`src/rtl/vram_arbiter.sv`:
```
// Shares one memory command port between video line-buffer burst fetches and
// single-word host accesses; contention is resolved by alternating grants.
module vram_arbiter #(
    parameter int unsigned AW    = 22,
    parameter int unsigned DW    = 16,
    parameter int unsigned BURST = 16,
    parameter int unsigned LBW   = 10
) (
    input  logic           PixelClk2,
    input  logic           Reset,
    input  logic           VidReq,
    input  logic [AW-1:0]  VidAddr,
    input  logic [LBW-1:0] VidLbAddr,
    output logic           VidAck,
    output logic           VidDone,
    output logic           LbWe,
    output logic [LBW-1:0] LbAddr,
    output logic [DW-1:0]  LbData,
    input  logic           HostReq,
    input  logic           HostWe,
    input  logic [AW-1:0]  HostAddr,
    input  logic [DW-1:0]  HostWData,
    output logic [DW-1:0]  HostRData,
    output logic           HostAck,
    output logic           MemCmdValid,
    input  logic           MemCmdReady,
    output logic           MemWe,
    output logic [AW-1:0]  MemAddr,
    output logic [DW-1:0]  MemWData,
    input  logic           MemRValid,
    input  logic [DW-1:0]  MemRData,
    output logic           Busy,
    output logic           ErrStray
);

    localparam int unsigned CW = $clog2(BURST) + 1;
    localparam logic [CW-1:0] BurstLast = CW'(BURST - 1);

    typedef enum logic [2:0] {
        StIdle,
        StVcmd,
        StVdata,
        StHcmd,
        StHdata
    } state_e;

    state_e         state;
    logic [CW-1:0]  cmd_cnt;
    logic [CW-1:0]  dat_cnt;
    logic [LBW-1:0] lbbase;
    logic           last_vid;

    logic cmd_fire;
    logic in_video;
    logic vid_beat;
    logic vid_last;
    logic stray;
    logic host_req;
    logic grant_vid;
    logic grant_host;

    always_comb begin
        cmd_fire = MemCmdValid && MemCmdReady;
        in_video = (state == StVcmd) || (state == StVdata);
        // A beat is only legal for a command that has already been accepted.
        vid_beat = in_video && MemRValid && (dat_cnt < cmd_cnt);
        vid_last = vid_beat && (dat_cnt == BurstLast);
        stray    = MemRValid && !vid_beat && (state != StHdata);
        // The host still holds its request during its ack cycle; do not re-grant it.
        host_req   = HostReq && !HostAck;
        grant_vid  = (state == StIdle) && VidReq && (!host_req || !last_vid);
        grant_host = (state == StIdle) && host_req && !grant_vid;
        VidAck  = grant_vid;
        VidDone = vid_last;
        LbWe    = vid_beat;
        LbAddr  = lbbase + LBW'(dat_cnt);
        LbData  = MemRData;
        Busy    = (state != StIdle);
    end

    always_ff @(posedge PixelClk2) begin
        if (Reset) begin
            state       <= StIdle;
            cmd_cnt     <= '0;
            dat_cnt     <= '0;
            lbbase      <= '0;
            last_vid    <= 1'b0;
            MemCmdValid <= 1'b0;
            MemWe       <= 1'b0;
            MemAddr     <= '0;
            MemWData    <= '0;
            HostRData   <= '0;
            HostAck     <= 1'b0;
            ErrStray    <= 1'b0;
        end else begin
            HostAck <= 1'b0;
            if (stray) begin
                ErrStray <= 1'b1;
            end
            unique case (state)
                StIdle: begin
                    if (grant_vid) begin
                        last_vid    <= 1'b1;
                        lbbase      <= VidLbAddr;
                        cmd_cnt     <= '0;
                        dat_cnt     <= '0;
                        MemCmdValid <= 1'b1;
                        MemWe       <= 1'b0;
                        MemAddr     <= VidAddr;
                        state       <= StVcmd;
                    end else if (grant_host) begin
                        last_vid    <= 1'b0;
                        MemCmdValid <= 1'b1;
                        MemWe       <= HostWe;
                        MemAddr     <= HostAddr;
                        MemWData    <= HostWData;
                        state       <= StHcmd;
                    end
                end
                StVcmd, StVdata: begin
                    if (cmd_fire) begin
                        cmd_cnt <= cmd_cnt + CW'(1);
                        MemAddr <= MemAddr + AW'(1);
                        if (cmd_cnt == BurstLast) begin
                            MemCmdValid <= 1'b0;
                            state       <= StVdata;
                        end
                    end
                    if (vid_beat) begin
                        dat_cnt <= dat_cnt + CW'(1);
                    end
                    if (vid_last) begin
                        state <= StIdle;
                    end
                end
                StHcmd: begin
                    if (cmd_fire) begin
                        MemCmdValid <= 1'b0;
                        if (MemWe) begin
                            HostAck <= 1'b1;
                            state   <= StIdle;
                        end else begin
                            state <= StHdata;
                        end
                    end
                end
                StHdata: begin
                    if (MemRValid) begin
                        HostRData <= MemRData;
                        HostAck   <= 1'b1;
                        state     <= StIdle;
                    end
                end
                default: state <= StIdle;
            endcase
        end
    end

endmodule

```
`config.mk`:
```
export PLATFORM = asap7
export DESIGN_NAME = vram_arbiter
export DESIGN_NICKNAME = d
export VERILOG_FILES = /design/src/rtl/vram_arbiter.sv
export SDC_FILE = /design/constraint.sdc
export NUM_CORES = 1
export LEC_CHECK = 0
export BUFFER_PORTS_ARGS = -buffer_cell BUFx2_ASAP7_75t_R
export CAP_MARGIN = 20
export CORE_AREA = 2 2 14.6 14.8
export CORNER = TC
export CTS_CLUSTER_DIAMETER = 30
export DETAILED_ROUTE_END_ITERATION = 6
export DIE_AREA = 0 0 16.6 16.8
export GPL_TIMING_DRIVEN = 0
export PLACE_DENSITY = 0.85
export RECOVER_POWER = 50
export SLEW_MARGIN = 20
export SYNTH_ARGS = -nofsm -noshare
export SYNTH_HDL_FRONTEND = slang
export SYNTH_SLANG_ARGS = --single-unit
```
`constraint.sdc`:
```
# times in ps, capacitances in fF
create_clock -name PixelClk2 -period 320 [get_ports PixelClk2]
set_input_delay 64 -clock PixelClk2 [delete_from_list [all_inputs] [get_ports PixelClk2]]
set_output_delay 64 -clock PixelClk2 [all_outputs]
set_load 2 [all_outputs]
```
After elaboration in Yosys (flattened, before gate mapping):

Cells that the tools add are included.

* logic and storage cells: 99
* output and inout port bits: 88
* register bits after elaboration: 82

* equality and inequality tests: 16
* mux-type cells: 32
* bitwise operators: 1
* $lt $le $gt $ge: 1
* reductions and logical operators: 33
* add/subtract/negate cells: 4

Operator list (count)
* 2-to-1 mux 22 bit: 3
* case mux 22 bit (2 select lines): 1
* 2-to-1 mux 3 bit: 8
* adder 22 x 1 -> 22 bit (second input constant): 1
* case mux 5 bit (2 select lines): 2
* 2-to-1 mux 5 bit: 3
* 2-to-1 mux 1 bit: 12
* inequality test 2 bit (second input constant): 6
* inequality test 3 bit (second input constant): 4
* case mux 3 bit (4 select lines): 1
* AND reduction 3 bit: 4
* logical AND 1 bit: 11
* adder 10 x 5 -> 10 bit: 1
* adder 5 x 1 -> 5 bit (second input constant): 2
* == test 5 x 4 -> 1 bit (second input constant): 2
* AND reduction 5 bit: 2
* == test 3 x 2 -> 1 bit (second input constant): 2
* AND reduction 2 bit: 3
* nonzero test 3 bit: 2
* logical NOT 1 bit: 5
* < comparator 5 bit: 1
* nonzero test 2 bit: 2
* == test 3 x 1 -> 1 bit (second input constant): 1
* == test 3 bit (second input constant): 1
* 6 further kinds: 7

Depth between registers and ports, before layout:

Gate-level depths: netlist (run 1).

* depth after elaboration: 10
* gate-level depth with buffers: 10

Least setup slack after synthesis (run 1):

Ideal clock, no wire load.

* kind: register to output
* from: register dat_cnt[1]
* to: output port LbAddr[8]
* setup slack: -10.2 ps
* cell stages (with the launch flop): 7
* arrival time: 266.2 ps
* cells stage by stage: DFFHQNx1 > OA22x2 > OA22x2 > AO221x1 > AOI22x1 > AND3x1 > XNOR2x2

* word-level cells in the longest chain between the ends: 1

RTL lines
* start: declaration: line 49 `logic [CW-1:0] dat_cnt;`
* start signal: assignment: line 130 `dat_cnt <= dat_cnt + CW'(1);`
* adder 10 x 5 -> 10 bit: line 76 `LbAddr = lbbase + LBW'(dat_cnt);`
* end: declaration: line 17 `output logic [LBW-1:0] LbAddr,`

Every way passes these cells.

Worst setup path in the final report (run 1):

* from: register lbbase[0]
* to: output port LbAddr[9]

* word-level cells in the longest chain between the ends: 1

RTL lines
* start: declaration: line 50 `logic [LBW-1:0] lbbase;`
* start signal: assignment: line 104 `lbbase <= VidLbAddr;`
* adder 10 x 5 -> 10 bit: line 76

Every way passes these cells.

==> flow_metrics.env, run 1 <==
export IMPL_outcome="finished with violations"
export IMPL_failed_checks="negative setup slack"
export IMPL_ys_top_cells_by_area="DFFHQNx1 34%, OA211x2 9.6%, NAND2x1 7.7%"
export IMPL_p_int_mw=1.03
export IMPL_dp_hpwl_um=1520
export IMPL_port_buffers=179
export IMPL_p_comb_share_pct=54.8
export IMPL_die_y_um=16.8
export IMPL_synth_top_cell_area_share_pct=34.4
export IMPL_worstPathMaxFanout=4
export IMPL_end_kind="primary output"
export IMPL_fmax_ghz=2.49
export IMPL_cp_arrival_ps=338
export IMPL_ctsHoldBuffers=0
export IMPL_cp_slowest_cell="DFFHQNx1"
export IMPL_place_ws_ps=-36.4
export IMPL_vias_per_cell=6.75
export IMPL_yosysWarnings=1
export IMPL_relSlewSlack_pct=79.0
export IMPL_finalSetupViolCount=11
export IMPL_fin_crit_ps=402
export IMPL_synth_comb_area_leader="compound AO/OA/AOI/OAI gates"
export IMPL_cts_sinks=82
export IMPL_antenna_left=0
export IMPL_vdd_drop_max_mv=4.79
export IMPL_synth_cell_types=37
export IMPL_cts_buffers=9
export IMPL_period_share_pct=126
export IMPL_path_clk_slew_ps=26
export IMPL_power_density_mw_per_mm2=17800
export IMPL_utilization_pct=59.7
export IMPL_grt_overflow=0
export IMPL_worstPathCellList="OA22x2 -> OA22x2 -> AO221x1 -> AOI22x1 -> AND4x1 -> XNOR2x2 -> BUFx6f"
export IMPL_dp_cells=855
export IMPL_clock_latency_ps=65
export IMPL_die_x_um=16.6
export IMPL_drt_pass1_iterations=4
export IMPL_p_clk_share_pct=15.0
export IMPL_dieArea_sq_um=279
export IMPL_grt_pass1_vias=5539
export IMPL_final_nets=906
export IMPL_drc_errors=0
export IMPL_start_util_pct=44.7
export IMPL_io_pins=181
export IMPL_hold_viol_final=0
export IMPL_syn_to_final_growth_pct=33.4
export IMPL_yosysSeqAreaShare_pct=34.4
export IMPL_num_rows=46
export IMPL_n_antenna_cell=0
export IMPL_swShare_pct=37.4
export IMPL_final_cell_mix="211 x BUFx2, 81 x DFFHQNx1, 79 x INVx1"
export IMPL_wl_um=2010
export IMPL_cts_buffer_depth=2
export IMPL_synthArstFlopShare_pct=0
export IMPL_reg2reg_setup_slack_ps=4
export IMPL_grt_pass1_wl_um=2970
export IMPL_cts_tree="built"
export IMPL_tightest_slew_ps=67.3
export IMPL_ys_ff_latch=82
export IMPL_root_buffer="BUFx4"
export IMPL_synth_area_sq_um=69.6
export IMPL_drt_iter0_markers=155
export IMPL_critPathMaxStageDelay_ps=66
export IMPL_fin_skew_ps=3.78
export IMPL_cp_common_cell="OA22x2"
export IMPL_finalMaxSlewViolations=0
export IMPL_start_kind="flip-flop"
export IMPL_synthSimpleGateAreaFrac_pct=22.7
export IMPL_layout_commonest_cell="BUFx2"
export IMPL_fin_ws_ps=-81.9
export IMPL_tns_ps=-598
export IMPL_syn_nets=679
export IMPL_num_vias=6125
export IMPL_synthXorXnorAreaFrac_pct=2.30
export IMPL_wl_per_cell_um=2.21
export IMPL_yosysTopAreaCell="DFFHQNx1"
export IMPL_fin_cells=908
export IMPL_cts_htree_levels=3
export IMPL_yosys_most_used_dff="DFFHQNx1"
export IMPL_cp_required_ps=256
export IMPL_drive_gt1_share_pct=52.8
export IMPL_syn_area_per_cell_sq_um=0.119
export IMPL_core_area_sq_um=156
export IMPL_synth_compound_area_share_pct=28.5
export IMPL_p_sw_mw=0.618
export IMPL_routabilityCongestion=0.570
export IMPL_critical_path_class="reg2out"
export IMPL_hp_class="in2reg"
export IMPL_syn_instance_count=584
export IMPL_rsz0062_at_grt="true"
export IMPL_synthAdderAreaFrac_pct=0.587
export IMPL_cellLeakagePower_nw=89.7
export IMPL_drv_cap=0
export IMPL_grt_usage_pct=8.44
export IMPL_grt_max_degree=14
export IMPL_p_seq_share_pct=30.2
==> cell usage after synthesis, types with 14 or more instances <==
cell type  count
AND2x2        33
AND3x1        17
AO21x1        50
AO32x1        14
BUFx2         50
DFFHQNx1      82
INVx1         79
NAND2x1       61
NOR2x1        18
OA211x2       57
OA21x2        15
OR3x1         15
==> registers in the layout, summed over array words and instances, names as in the netlist <==
signal       cells
cmd_cnt          5
MemWe            1
ErrStray         1
MemWData        16
MemCmdValid      1
lbbase          10
dat_cnt          5
MemAddr         22
state            3
HostRData       16
HostAck          1
last_vid         1
==> final cells by class <==
class | instances | area [sq um]
multi-input combinational | 364 | 38.2
inverter | 81 | 3.59
timing repair buffer | 219 | 17.4
clock inverter | 1 | 0.0729
clock buffer | 15 | 2.30
sequential | 82 | 23.9
tap | 92 | 2.68
fill | 830 | 62.8
buffer | 54 | 4.69
==> path summary, 6_finish.rpt <==
path	endpoint	from	depth (start not counted)
hold reg to reg	ErrStray	ErrStray	1
hold / removal	MemWData[1]	HostWData[1]	2
setup reg to reg	MemAddr[9]	state[1]	10
setup / recovery	LbAddr[9]	lbbase[0]	7
==> worst max-delay path, delay by kind of cell (launching register included) <==
kind                   cells  cell delay (ps)
AND/OR/NAND/NOR            1               37
buffers and inverters      1               18
AO/OA/AOI/OAI              4              115
XOR/XNOR                   1               38
flip-flops                 1               66
==> power by group through the flow <==
stage	sequential, mW	combinational (mW)	clock (mW)
2_1_floorplan	0.513	0.599	0
3_3_place_gp	0.521	0.772	0
3_5_place_dp	0.521	0.776	0
4_1_cts	0.498	0.864	0.252
5_1_grt	0.503	0.943	0.261
6_report	0.499	0.904	0.248
==> metrics by stage <==
| step | area (sq um) | hold WS (ps) | power (mW) |
|---|---|---|---|
| final | 92.8 | 27.5 | 1.65 |
| after global routing | 92.8 | 19.8 | 1.71 |
| after CTS | 91.4 | 24.4 | 1.61 |
| after detailed placement | 85.4 | 54.1 | 1.30 |
| after global placement | 85.4 | 53.3 | 1.29 |
| after floorplan | 69.6 | 51.9 | 1.11 |
==> per-layer routing <==
metal	global-route usage (%)	vias to the layer above	routed length, um
M1	-	2422	-
M2	17.5	3141	736
M3	15.5	446	865
M4	3.93	114	254
M5	4.66	2	152
M6	0	0	0
M7	0	-	0
==> logic make-up after synthesis <==
logic type,after synthesis
adder cells (fa/ha/maj),2
flip-flops,82
XOR/XNOR,10
buffers and inverters,138
AO/OA/AOI/OAI,177
AND/OR/NAND/NOR,175
==> timing repair <==
item                       CTS  global route
setup endpoints to repair   14            30
setup buffers               28            15
pin swaps                   16            14
resized for setup           38            15
Power figures use the tool's default switching activity.
==> run 2: changes to the inputs <==
--- a/config.mk
+++ b/config.mk
@@ -9,7 +9,9 @@
 export CAP_MARGIN = 20
 export CORE_AREA = 2 2 14.6 14.8
 export CORNER = TC
+export CTS_BUF_LIST = BUFx16f_ASAP7_75t_R
 export CTS_CLUSTER_DIAMETER = 30
+export CTS_CLUSTER_SIZE = 28
 export DETAILED_ROUTE_END_ITERATION = 6
 export DIE_AREA = 0 0 16.6 16.8
 export GPL_TIMING_DRIVEN = 0
==> flow_metrics.env, run 2 (same netlist as run 1, synthesis figures left out) <==
export IMPL_outcome="finished with violations"
export IMPL_failed_checks="negative setup slack"
export IMPL_wl_per_cell_um=2.26
export IMPL_dp_hpwl_um=1520
export IMPL_finalSetupViolCount=14
export IMPL_dp_cells=855
export IMPL_fin_hold_ws_ps=48.3
export IMPL_hold_viol_final=0
export IMPL_final_area_sq_um=95.7
export IMPL_fin_cells=915
export IMPL_final_cell_mix="211 x BUFx2, 81 x DFFHQNx1, 80 x INVx1"
export IMPL_cellLeakagePower_nw=94.7
export IMPL_start_kind="flip-flop"
export IMPL_syn_to_final_growth_pct=37.6
export IMPL_antenna_left=0
export IMPL_largest_reg_flops=22
export IMPL_cts_tree="built"
export IMPL_port_buffers=179
export IMPL_cts_buffer_depth=2
export IMPL_critical_path_class="reg2out"
export IMPL_cts_sinks=82
export IMPL_postPlaceCellArea_sq_um=85.4
export IMPL_fin_ws_ps=-63.6
export IMPL_cts_htree_levels=3
export IMPL_core_area_sq_um=156
export IMPL_multi_input_area_sq_um=38.3
export IMPL_p_seq_share_pct=27.6
export IMPL_p_comb_share_pct=52.2
export IMPL_clock_latency_ps=48
export IMPL_drt_pass1_iterations=4
export IMPL_fin_crit_ps=384
export IMPL_period_share_pct=120
export IMPL_layout_commonest_cell="BUFx2"
export IMPL_worstPathMaxFanout=4
export IMPL_grt_pass1_vias=5556
export IMPL_cp_arrival_ps=320
export IMPL_root_buffer="BUFx16f"
export IMPL_cp_required_ps=256
export IMPL_fin_skew_ps=4.02
export IMPL_grt_max_degree=14
export IMPL_cts_buffers=9
export IMPL_drc_errors=0
export IMPL_path_clk_slew_ps=13
export IMPL_num_vias=6203
export IMPL_swShare_pct=35.7
export IMPL_drive_gt1_share_pct=53.1
export IMPL_finalMaxSlewViolations=0
export IMPL_fillers=808
export IMPL_top_regs="MemAddr x22, HostRData x16, MemWData x16"
export IMPL_rsz0062_at_grt="true"
export IMPL_start_util_pct=44.7
export IMPL_p_clk_share_pct=20.2
export IMPL_ctsHoldBuffers=0
export IMPL_n_antenna_cell=0
export IMPL_p_sw_mw=0.654
export IMPL_final_nets=913
export IMPL_io_pins=181
export IMPL_die_y_um=16.8
export IMPL_fmax_ghz=2.61
export IMPL_die_x_um=16.6
export IMPL_num_rows=46
export IMPL_power_density_mw_per_mm2=19100
export IMPL_dieArea_sq_um=279
export IMPL_tightest_slew_ps=68.4
export IMPL_wl_um=2060
export IMPL_vdd_drop_max_mv=5.25
export IMPL_utilization_pct=61.5
export IMPL_grt_pass1_wl_um=2980
export IMPL_drt_iter0_markers=174
export IMPL_reg2reg_setup_slack_ps=-4
export IMPL_end_kind="primary output"
export IMPL_largest_register="MemAddr"
export IMPL_routabilityCongestion=0.570
export IMPL_register_area_sq_um=23.9
export IMPL_hp_class="in2reg"
export IMPL_grt_usage_pct=8.46
export IMPL_grt_overflow=0
export IMPL_vias_per_cell=6.78
export IMPL_p_int_mw=1.18
export IMPL_relSlewSlack_pct=78.6
export IMPL_drv_cap=0
==> run 2: changes by cell type in the layout (fill, tap and decap cells not counted) <==
cell	before	now
BUFx24	2	0
BUFx12f	2	4
BUFx4	9	0
INVx2	1	4
BUFx16f	0	11
INVx1	79	80
AND2x4	2	4
BUFx6f	15	21
BUFx3	46	42
BUFx10	1	0
AND2x2	31	29
==> run 2: area by class of cell <==
class,instances,area share (%)
multi-input cells,364,40.0
flip-flops and latches,82,25.0
repair buffers,227,19.6
plain buffers,53,4.89
inverters,81,3.75
clock buffers,11,3.69
well taps,92,2.80
clock inverters,5,0.305
==> run 2: final timing paths <==
check / start / to / depth (start not counted)
hold reg to reg: ErrStray / ErrStray / 1
hold / removal: Reset / MemAddr[9] / 2
setup reg to reg: state[1] / MemAddr[21] / 11
setup / recovery: dat_cnt[1] / LbAddr[9] / 7
==> run 2: through the flow <==
stage	total power [mW]	setup WS, ps	setup TNS [ps]
6_report	1.83	-63.6	-431
5_1_grt	1.89	-72.9	-550
4_1_cts	1.74	-65.6	-434
3_5_place_dp	1.30	-36.4	-173
3_3_place_gp	1.29	-35.9	-164
2_1_floorplan	1.11	-8.39	-16.3
==> run 2: power by group through the flow <==
stage	Sequential, mW	Clock [mW]	Combinational [mW]
6_report	0.506	0.370	0.957
5_1_grt	0.511	0.381	1.00
4_1_cts	0.508	0.371	0.862
3_5_place_dp	0.521	0	0.776
3_3_place_gp	0.521	0	0.772
2_1_floorplan	0.513	0	0.599
==> run 2: worst max-delay path, cell delays in order (launching register included) <==
cell      delay, ps
DFFHQNx2         62
OA22x2           31
OA22x2           27
AO221x1          33
AOI22x1          23
AND4x1           37
XNOR2x2          38
BUFx6f           18
==> run 2: repair_timing <==
action,4_1_cts,5_1_grt
setup buffers,25,25
pin swaps,13,21
endpoints found under the setup margin,13,31
gates resized for setup,37,22
cloned,0,0
endpoints found under the hold margin,0,0
==> run 2: metal layers <==
metal	global-route usage (%)	part of all wire, %	vias up	routed length (um)
M7	0	0.097	-	2
M6	0	0	2	0
M5	4.11	7.2	6	148
M4	3.93	13	114	274
M3	15.8	44	475	904
M2	17.7	36	3169	734
M1	-	-	2437	-
==> run 3: changes to the inputs <==
--- a/config.mk
+++ b/config.mk
@@ -17,6 +17,7 @@
 export GPL_TIMING_DRIVEN = 0
 export PLACE_DENSITY = 0.85
 export RECOVER_POWER = 50
+export SETUP_SLACK_MARGIN = 50.0
 export SLEW_MARGIN = 20
 export SYNTH_ARGS = -nofsm -noshare
 export SYNTH_HDL_FRONTEND = slang
==> flow_metrics.env, run 3 (same netlist as run 1, synthesis figures left out) <==
export IMPL_cts_tree="built"
export IMPL_outcome="finished with violations"
export IMPL_grt_overflow=0
export IMPL_fmax_ghz=2.60
export IMPL_tns_ps=-498
export IMPL_relSlewSlack_pct=78.1
export IMPL_worstPathMaxFanout=5
export IMPL_tightest_slew_ps=69.9
export IMPL_use_m4_pct=5.22
export IMPL_die_y_um=16.8
export IMPL_core_area_sq_um=156
export IMPL_drive_gt1_share_pct=58.5
export IMPL_multi_input_area_sq_um=40.6
export IMPL_place_ws_ps=-34.9
export IMPL_drt_iter0_markers=115
export IMPL_final_nets=959
export IMPL_hp_class="in2reg"
export IMPL_wl_per_cell_um=2.42
export IMPL_use_m2_pct=18.8
export IMPL_grtUsagem3_pct=17.2
export IMPL_n_antenna_cell=0
export IMPL_rsz0062_at_grt="true"
export IMPL_power_density_mw_per_mm2=19000
export IMPL_dp_hpwl_um=1560
export IMPL_cts_sinks=82
export IMPL_start_kind="flip-flop"
export IMPL_p_sw_mw=0.715
export IMPL_failed_checks="negative setup slack"
export IMPL_start_util_pct=44.7
export IMPL_finalMaxSlewViolations=0
export IMPL_grt_pass1_vias=5993
export IMPL_fillers=712
export IMPL_top_regs="MemAddr x22, HostRData x16, MemWData x16"
export IMPL_syn_to_final_growth_pct=52.2
export IMPL_final_area_sq_um=106
export IMPL_fin_skew_ps=3.68
export IMPL_p_comb_share_pct=58.7
export IMPL_grt_most_used_layer="M2"
export IMPL_swShare_pct=35.5
export IMPL_p_int_mw=1.30
export IMPL_grt_pass1_wl_um=3250
export IMPL_die_x_um=16.6
export IMPL_wl_um=2330
export IMPL_p_seq_share_pct=25.3
export IMPL_path_clk_slew_ps=11
export IMPL_cts_buffers=9
export IMPL_power_mw=2.02
export IMPL_cp_arrival_ps=320
export IMPL_drc_errors=0
export IMPL_clock_latency_ps=48
export IMPL_num_vias=6672
export IMPL_worstPathCellList="OA22x2 -> OA22x2 -> AO221x1 -> AOI22x1 -> AND4x1 -> XNOR2x2 -> BUFx6f"
export IMPL_cts_buffer_depth=2
export IMPL_register_area_sq_um=24.0
export IMPL_end_kind="primary output"
export IMPL_critPathMaxStageDelay_ps=63
export IMPL_largest_register="MemAddr"
export IMPL_fin_crit_ps=384
export IMPL_final_cell_mix="200 x BUFx2, 80 x INVx1, 79 x DFFHQNx1"
export IMPL_finalSetupViolCount=20
export IMPL_root_buffer="BUFx16f"
export IMPL_drv_cap=0
export IMPL_cts_htree_levels=3
export IMPL_drt_pass1_iterations=4
export IMPL_p_clk_share_pct=16.0
export IMPL_vdd_drop_max_mv=5.37
export IMPL_layout_commonest_cell="BUFx2"
export IMPL_dieArea_sq_um=279
export IMPL_cellLeakagePower_nw=115
export IMPL_period_share_pct=120
export IMPL_num_rows=46
export IMPL_postPlaceCellArea_sq_um=87.3
export IMPL_antenna_left=0
export IMPL_critical_path_class="reg2out"
export IMPL_vias_per_cell=6.95
export IMPL_fin_ws_ps=-64.2
export IMPL_cp_required_ps=256
export IMPL_cp_slowest_cell="DFFHQNx2"
export IMPL_cp_common_cell="OA22x2"
export IMPL_grt_max_degree=13
export IMPL_port_buffers=179
export IMPL_routabilityCongestion=0.563
export IMPL_hold_viol_final=0
export IMPL_grt_usage_pct=9.15
export IMPL_io_pins=181
export IMPL_largest_reg_flops=22
==> run 3: changes by cell type in the layout (fill, tap and decap cells not counted), sizes merged <==
cell / before / now
BUF: 291 / 335
INV: 86 / 87
==> run 3: critical path: cells and delay by family (launching register included) <==
family	cells	cell delay, ps
compound gates	4	116
flops	1	63
simple gates	1	38
xor+xnor	1	37
buf+inv	1	18
==> run 3: what timing repair did <==
item                       4_1_cts  5_1_grt
setup endpoints to repair       64       91
gates resized for setup        101       67
hold buffers                     0        0
pin swaps                       54       57
setup buffers                   48       30
cloned                           7        5
==> run 3: metrics by stage <==
step	hold WS, ps	util (%)	std cells
2_1_floorplan	51.9	-	584
3_3_place_gp	53.4	56.1	855
3_5_place_dp	54.4	56.1	855
4_1_cts	47.5	64.0	925
5_1_grt	47.5	68.1	960
6_report	49.0	68.1	960
==> run 3: final cells by class <==
type                    count  area share [%]
multi-input cells         364            38.3
repair buffers            269            23.8
flip-flops and latches     82            22.6
plain buffers              57            6.28
inverters                  81            3.41
clock buffers               9            2.73
well taps                  92            2.53
clock inverters             6           0.330
==> run 3: routing by layer <==
layer / up-vias / routed length (um)
M6: 0 / 0
M2: 3455 / 786
M7: - / 0
M4: 93 / 354
M1: 2528 / -
M3: 594 / 1050
M5: 2 / 132
==> run 3: final timing paths <==
path                startpoint         end  slack [ps]  cells past startpoint
setup / recovery    dat_cnt[1]   LbAddr[9]         -64                      7
hold / removal    VidLbAddr[3]   lbbase[3]          49                      2
setup reg to reg      state[1]  MemAddr[8]          -6                     12
hold reg to reg       ErrStray    ErrStray          55                      1
==> run 3: power groups by stage <==
stage | Combinational [mW] | Clock (mW) | Sequential, mW
final | 1.18 | 0.323 | 0.510
after floorplan | 0.648 | 0 | 0.513
after CTS | 1.07 | 0.324 | 0.505
after global placement | 0.820 | 0 | 0.522
after detailed placement | 0.823 | 0 | 0.522
after global routing | 1.22 | 0.334 | 0.514
